File: src/rtl/fp_mul_pkg.sv
// Shared constants, flag bundle and FSM state encoding for the shared FP multiplier.
// Imported by the combinational core and by the arbiter top level.
package fp_mul_pkg;

  localparam logic [7:0]  FP_EXP_MAX = 8'd255;
  localparam logic [9:0]  FP_BIAS    = 10'd127;
  localparam logic [31:0] FP_INF     = 32'h7F800000;

  typedef struct packed {
    logic inf;
    logic nan;
    logic zero;
    logic overflow;
    logic underflow;
  } fp_flags_t;

  typedef logic [1:0] fp_state_t;

  localparam fp_state_t ST_IDLE = 2'd0;
  localparam fp_state_t ST_EXEC = 2'd1;
  localparam fp_state_t ST_RESP = 2'd2;

endpackage

File: src/rtl/fp_mul_core.sv
// Combinational single-precision multiply with truncation and a fixed special-case priority.
// Special-case encodings are always positive; exactly one flag (or none) is raised.
module fp_mul_core
  import fp_mul_pkg::*;
(
  input  logic [31:0] x,
  input  logic [31:0] y,
  output logic [31:0] result,
  output logic        inf,
  output logic        nan,
  output logic        zero,
  output logic        overflow,
  output logic        underflow
);

  logic [47:0]       prod_s;
  logic              norm_s;
  logic signed [9:0] exp_s;
  logic [22:0]       mant_s;
  logic              x_max_s;
  logic              y_max_s;

  assign prod_s  = {24'd0, 1'b1, x[22:0]} * {24'd0, 1'b1, y[22:0]};
  assign norm_s  = prod_s[47];
  assign mant_s  = norm_s ? prod_s[46:24] : prod_s[45:23];
  // Exponent kept 10 bits signed so both underflow (<=0) and overflow (>=255) are visible.
  assign exp_s   = $signed({2'b00, x[30:23]} + {2'b00, y[30:23]} - FP_BIAS + {9'd0, norm_s});
  assign x_max_s = (x[30:23] == FP_EXP_MAX);
  assign y_max_s = (y[30:23] == FP_EXP_MAX);

  // Special-case priority chain: zero, nan, inf, underflow, overflow, normal.
  always_comb begin
    result    = 32'h00000000;
    inf       = 1'b0;
    nan       = 1'b0;
    zero      = 1'b0;
    overflow  = 1'b0;
    underflow = 1'b0;
    if ((x[30:0] == 31'd0) || (y[30:0] == 31'd0)) begin
      zero = 1'b1;
    end else if ((x_max_s && (x[22:0] != 23'd0)) || (y_max_s && (y[22:0] != 23'd0))) begin
      result = FP_INF;
      nan    = 1'b1;
    end else if (x_max_s || y_max_s) begin
      result = FP_INF;
      inf    = 1'b1;
    end else if (exp_s <= 10'sd0) begin
      underflow = 1'b1;
    end else if (exp_s >= $signed({2'b00, FP_EXP_MAX})) begin
      result   = FP_INF;
      overflow = 1'b1;
    end else begin
      result = {x[31] ^ y[31], exp_s[7:0], mant_s};
    end
  end

endmodule

File: src/rtl/fp_mul_arbiter.sv
// Round-robin front end that time-shares one fp_mul_core between NUM_REQ requesters.
// One operation in flight: grant in IDLE, compute in EXEC, hold the response in RESP.
module fp_mul_arbiter
  import fp_mul_pkg::*;
#(
  parameter int NUM_REQ = 2,
  parameter int ID_W    = 1
) (
  input  logic                    clk,
  input  logic                    reset,
  input  logic [NUM_REQ-1:0]      req_valid,
  input  logic [32*NUM_REQ-1:0]   req_x,
  input  logic [32*NUM_REQ-1:0]   req_y,
  output logic [NUM_REQ-1:0]      req_ready,
  output logic                    resp_valid,
  input  logic                    resp_ready,
  output logic [ID_W-1:0]         resp_id,
  output logic [31:0]             result,
  output logic                    inf,
  output logic                    nan,
  output logic                    zero,
  output logic                    overflow,
  output logic                    underflow
);

  fp_state_t         state_r;
  logic [ID_W-1:0]   ptr_r;
  logic [ID_W-1:0]   id_r;
  logic [31:0]       x_r;
  logic [31:0]       y_r;
  fp_flags_t         flags_r;

  logic              hi_found_s;
  logic              lo_found_s;
  logic [ID_W-1:0]   hi_id_s;
  logic [ID_W-1:0]   lo_id_s;
  logic              grant_any_s;
  logic [ID_W-1:0]   grant_id_s;
  logic [ID_W-1:0]   ptr_next_s;
  logic [NUM_REQ-1:0] grant_s;
  logic [31:0]       sel_x_s;
  logic [31:0]       sel_y_s;
  logic [31:0]       core_result_s;
  fp_flags_t         core_flags_s;

  // Round-robin search: first valid at or above the pointer, else the lowest valid overall.
  always_comb begin
    hi_found_s = 1'b0;
    lo_found_s = 1'b0;
    hi_id_s    = '0;
    lo_id_s    = '0;
    for (int i = 0; i < NUM_REQ; i++) begin
      if (req_valid[i] && !hi_found_s && (i >= int'(ptr_r))) begin
        hi_found_s = 1'b1;
        hi_id_s    = ID_W'(i);
      end else begin
        hi_found_s = hi_found_s;
      end
      if (req_valid[i] && !lo_found_s) begin
        lo_found_s = 1'b1;
        lo_id_s    = ID_W'(i);
      end else begin
        lo_found_s = lo_found_s;
      end
    end
    grant_any_s = hi_found_s | lo_found_s;
    grant_id_s  = hi_found_s ? hi_id_s : lo_id_s;
  end

  // One-hot grant vector and operand mux for the winning requester.
  always_comb begin
    grant_s = '0;
    sel_x_s = 32'h00000000;
    sel_y_s = 32'h00000000;
    for (int i = 0; i < NUM_REQ; i++) begin
      if (grant_any_s && (grant_id_s == ID_W'(i))) begin
        grant_s[i] = 1'b1;
        sel_x_s    = req_x[32*i +: 32];
        sel_y_s    = req_y[32*i +: 32];
      end else begin
        grant_s[i] = 1'b0;
      end
    end
  end

  assign ptr_next_s = (grant_id_s == ID_W'(NUM_REQ - 1)) ? '0 : grant_id_s + ID_W'(1);
  assign req_ready  = ((state_r == ST_IDLE) && !reset) ? grant_s : '0;

  fp_mul_core u_core (
    .x         (x_r),
    .y         (y_r),
    .result    (core_result_s),
    .inf       (core_flags_s.inf),
    .nan       (core_flags_s.nan),
    .zero      (core_flags_s.zero),
    .overflow  (core_flags_s.overflow),
    .underflow (core_flags_s.underflow)
  );

  // Arbiter FSM, operand capture and registered response.
  always_ff @(posedge clk) begin
    if (reset) begin
      state_r    <= ST_IDLE;
      ptr_r      <= '0;
      id_r       <= '0;
      x_r        <= 32'h00000000;
      y_r        <= 32'h00000000;
      resp_valid <= 1'b0;
      resp_id    <= '0;
      result     <= 32'h00000000;
      flags_r    <= '0;
    end else begin
      case (state_r)
        ST_IDLE: begin
          if (grant_any_s) begin
            x_r     <= sel_x_s;
            y_r     <= sel_y_s;
            id_r    <= grant_id_s;
            ptr_r   <= ptr_next_s;
            state_r <= ST_EXEC;
          end else begin
            state_r <= ST_IDLE;
          end
        end
        ST_EXEC: begin
          result     <= core_result_s;
          flags_r    <= core_flags_s;
          resp_id    <= id_r;
          resp_valid <= 1'b1;
          state_r    <= ST_RESP;
        end
        ST_RESP: begin
          if (resp_ready) begin
            resp_valid <= 1'b0;
            state_r    <= ST_IDLE;
          end else begin
            state_r    <= ST_RESP;
          end
        end
        default: begin
          resp_valid <= 1'b0;
          state_r    <= ST_IDLE;
        end
      endcase
    end
  end

  assign inf       = flags_r.inf;
  assign nan       = flags_r.nan;
  assign zero      = flags_r.zero;
  assign overflow  = flags_r.overflow;
  assign underflow = flags_r.underflow;

endmodule

File: config.mk
export PLATFORM = ihp-sg13g2
export DESIGN_NAME = fp_mul_arbiter
export DESIGN_NICKNAME = d
export VERILOG_FILES = /design/src/rtl/fp_mul_pkg.sv /design/src/rtl/fp_mul_core.sv /design/src/rtl/fp_mul_arbiter.sv
export SDC_FILE = /design/constraint.sdc
export NUM_CORES = 2
export LEC_CHECK = 0
export ABC_AREA = 1
export BUFFER_PORTS_ARGS = -buffer_cell sg13g2_buf_4
export CELL_PAD_IN_SITES_DETAIL_PLACEMENT = 0
export CELL_PAD_IN_SITES_GLOBAL_PLACEMENT = 1
export CORE_MARGIN = 25
export CORE_UTILIZATION = 44
export DETAILED_ROUTE_END_ITERATION = 16
export GPL_TIMING_DRIVEN = 0
export PLACE_DENSITY_LB_ADDON = 0.05
export SETUP_SLACK_MARGIN = 0.15
export SYNTH_ARGS = -nofsm -noshare
export SYNTH_HDL_FRONTEND = slang
export SYNTH_HIERARCHICAL = 1
export SYNTH_SLANG_ARGS = --single-unit
File: constraint.sdc
create_clock -name clk -period 4 [get_ports clk]
set_input_delay 0.6 -clock clk [delete_from_list [all_inputs] [get_ports clk]]
set_output_delay 0.6 -clock clk [all_outputs]
set_load 0.005 [all_outputs]
==> impl_metrics.yaml <==
outcome:
  status: "finished with violations"
  violations: "fanout limit, setup timing"
placement:
  hpwl_um: 119900
  port_buffers: 172
  pre_cts_slack_ps: -2278
  gp_congestion: 0.5849
final_layout:
  syn2layout_area_growth_pct: 21.88
  n_antenna_cell: 0
  ff_latch_area_um2: 5271
  multiInputGateArea_um2: 40100
  fillers: 7162
  drive_gt1_share_pct: 13.65
  nets: 5921
detailed_routing:
  avgViaCountPerCell: 5.478
  vias: 31779
  post_drt_wl_per_cell_um: 24.81
  ant_nets: 0
  dr.pass1.iters: 5
  drt_first_iter_violations: 1553
  drt_wl_total_um: 143900
  drc_errors: 0
worst_setup_path:
  critPathLaunchType: "flip-flop"
  required_ps: 4110
  end_kind: "flip-flop"
  cp.arrival_ps: 5820
  timing.critical_path.mode_cell: "buf_1"
  worst_path_largest_cell_delay_ps: 190
  slowest_stage: "dfrbpq_2"
  worstSetupPathType: "reg2reg"
  critPathMaxFanout: 8
job:
  drv_cap: 0
synthesis:
  synth_top_area_share_pct: 15.63
  yosysWarnings: 4
  synth_area_leaders: "nand2_1 (16%), xnor2_1 (14%), xor2_1 (13%)"
  ys_seq_elements: 107
  synth_cell_types: 36
  syn_area_per_cell_um2: 10.51
  synthesis.area_um2: 51300
  yosysSeqAreaShare_pct: 10.22
  syn-instance-count: 4883
  synth_top_area_cell: "nand2_1"
timing:
  rsz0062_at_grt: "true"
  relSlewSlack_pct: 78.58
  fanout_violations: 1
  fin_crit_sh_pct: 142.6
  fin_tns_setup_ps: -50780
  setup_viol: 34
  tightest_slew_ps: 537.1
  layout_setup_ws_ps: -1706
  hold_viol: 0
  clock.fmax_mhz: 175.3
  finClkSkew_ps: 20.83
  fin_crit_ps: 5706
  slew_viol_final: 0
  hold-worst-slack_ps: 324.7
clock_tree:
  cts_made_buffers: 17
  cts.clk_slew.worst_paths_ps: 30
  clockBufferDepth: 2
  cts.sinks: 107
  cts-root-buf: "buf_16"
  worst_skew_pair.late_latency_ps: 240
  cts_tree: "done"
  htree_levels: 4
  hold_buffers: 0
grt:
  grt_util_all_layers_pct: 11.86
  grt_pass1_wl_um: 211400
  grt-ovfl-total: 0
  grt_pass1_vias: 30868
  use_metal2_pct: 25.77
  grt_max_degree: 17
  grt-busiest-layer: "Metal2"
  gr-usage-metal4_pct: 0.6045
  antenna_found_initial: 1
  metal3_usage_pct: 21.43
die:
  core-area_um2: 114700
  boundaryPins: 174
  start_util_pct: 44.74
  nWellTaps: 0
  die_h_um: 391.5
  die_area_um2: 153200
  rows: 89
  dieWidth_um: 391.5
worst_hold_path:
  hold_path_class: "reg2reg"
power:
  power-per-cell-area_nw_per_um2: 107.4
  p_leak_nw: 3563
  peakVddDrop_mv: 4.412
kinds of logic after synthesis:
| kind of cell | count (synthesis) | share of synthesized area, % |
|---|---|---|
| AND/OR/NAND/NOR | 2362 | 37.65 |
| XOR/XNOR | 940 | 26.60 |
| buffers and inverters | 817 | 12.90 |
| AO/OA/AOI/OAI | 648 | 12.34 |
| flip-flops | 107 | 10.22 |
| multiplexers | 8 | 0.2830 |
| other | 1 | 0.01415 |
power breakdown:
part,switching [mW],internal [mW],total (mW)
clock network,0.353,0.646,1.00
registers,0.0496,1.58,1.63
logic,2.23,1.86,4.09
flip-flops by register name (all words and copies together), names as in the netlist, 2 cells and up:
register  flops
result       32
x_r          32
y_r          32
state_r       2
final cells by class:
class,count,area share [%]
plain buffers,253,6.292
clock buffers,27,1.349
clock inverters,5,0.04353
inverters,564,5.009
multi-input cells,3958,64.13
flip-flops and latches,107,8.430
tie cells,107,1.242
repair buffers,780,13.50
worst max-delay path, delay by kind of cell, from the launching register on:
| kind | cells | cell delay (ps) |
|---|---|---|
| XOR/XNOR | 13 | 2070 |
| buffers and inverters | 32 | 2360 |
| AND/OR/NAND/NOR | 10 | 780 |
| flip-flops | 1 | 190 |
| AO/OA/AOI/OAI | 3 | 160 |
metrics by stage:
step / util (%) / total power [mW] / area (um2) / cells
finish: 54.53 / 6.718 / 62520 / 5801
floorplan: - / 4.132 / 52150 / 4989
detailed placement: 48.71 / 5.096 / 55850 / 5326
global route: 54.53 / 7.170 / 62520 / 5801
global placement: 47.67 / 4.967 / 54650 / 5161
CTS: 53.25 / 6.523 / 61050 / 5687
layer usage:
metal | part of all wire [%] | wire length [um] | vias to the layer above
Metal1 | - | - | 16892
Metal2 | 47 | 67240 | 14145
Metal3 | 49 | 70190 | 726
Metal4 | 4.4 | 6290 | 16
Metal5 | 0.14 | 197 | -
final timing paths:
check	cells past startpoint	from	endpoint	slack [ps]
worst max-delay path	58	x_r[5]$_SDFFE_PP0P_	result[2]$_SDFFE_PP0P_	-1710
worst min-delay path	1	state_r[1]$_SDFF_PP0_	resp_valid$_SDFFE_PP0P_	320
worst max register to register	58	x_r[5]$_SDFFE_PP0P_	result[2]$_SDFFE_PP0P_	-1710
worst min register to register	1	state_r[1]$_SDFF_PP0_	resp_valid$_SDFFE_PP0P_	320
cells in the final DEF, fill, tap and decap left out, types with 54 or more instances in the layout:
cell and count:
a21o_1 86, a21oi_1 279, a21oi_2 56, a22oi_1 54, and2_1 114, buf_1 569
buf_16 54, buf_2 99, buf_4 246, buf_8 92, dfrbpq_1 91, inv_1 541
nand2_1 1022, nand2_2 142, nand2b_1 138, nand3_1 199, nand4_1 70, nor2_1 328
nor2b_1 237, o21ai_1 172, tiehi 107, xnor2_1 494, xor2_1 446
synthesized netlist by cell type (all sizes together):
master,count
a21o,87
a21oi,335
a22oi,54
and2,114
and3,3
and4,1
buf,253
dfrbpq,107
inv,564
mux2,8
nand2,1164
nand2b,144
nand3,199
nand3b,10
nand4,70
nor2,351
nor2b,241
nor3,39
nor4,13
o21ai,172
or2,13
tiehi,1
xnor2,494
xor2,446
timing repair:
item	CTS	global route
setup buffers	329	114
gates resized for setup	336	119
hold endpoints to repair	0	0
endpoints found under the setup margin	34	34
pin swaps	146	189
cloned	0	0
(Power assumes the default switching activity.)
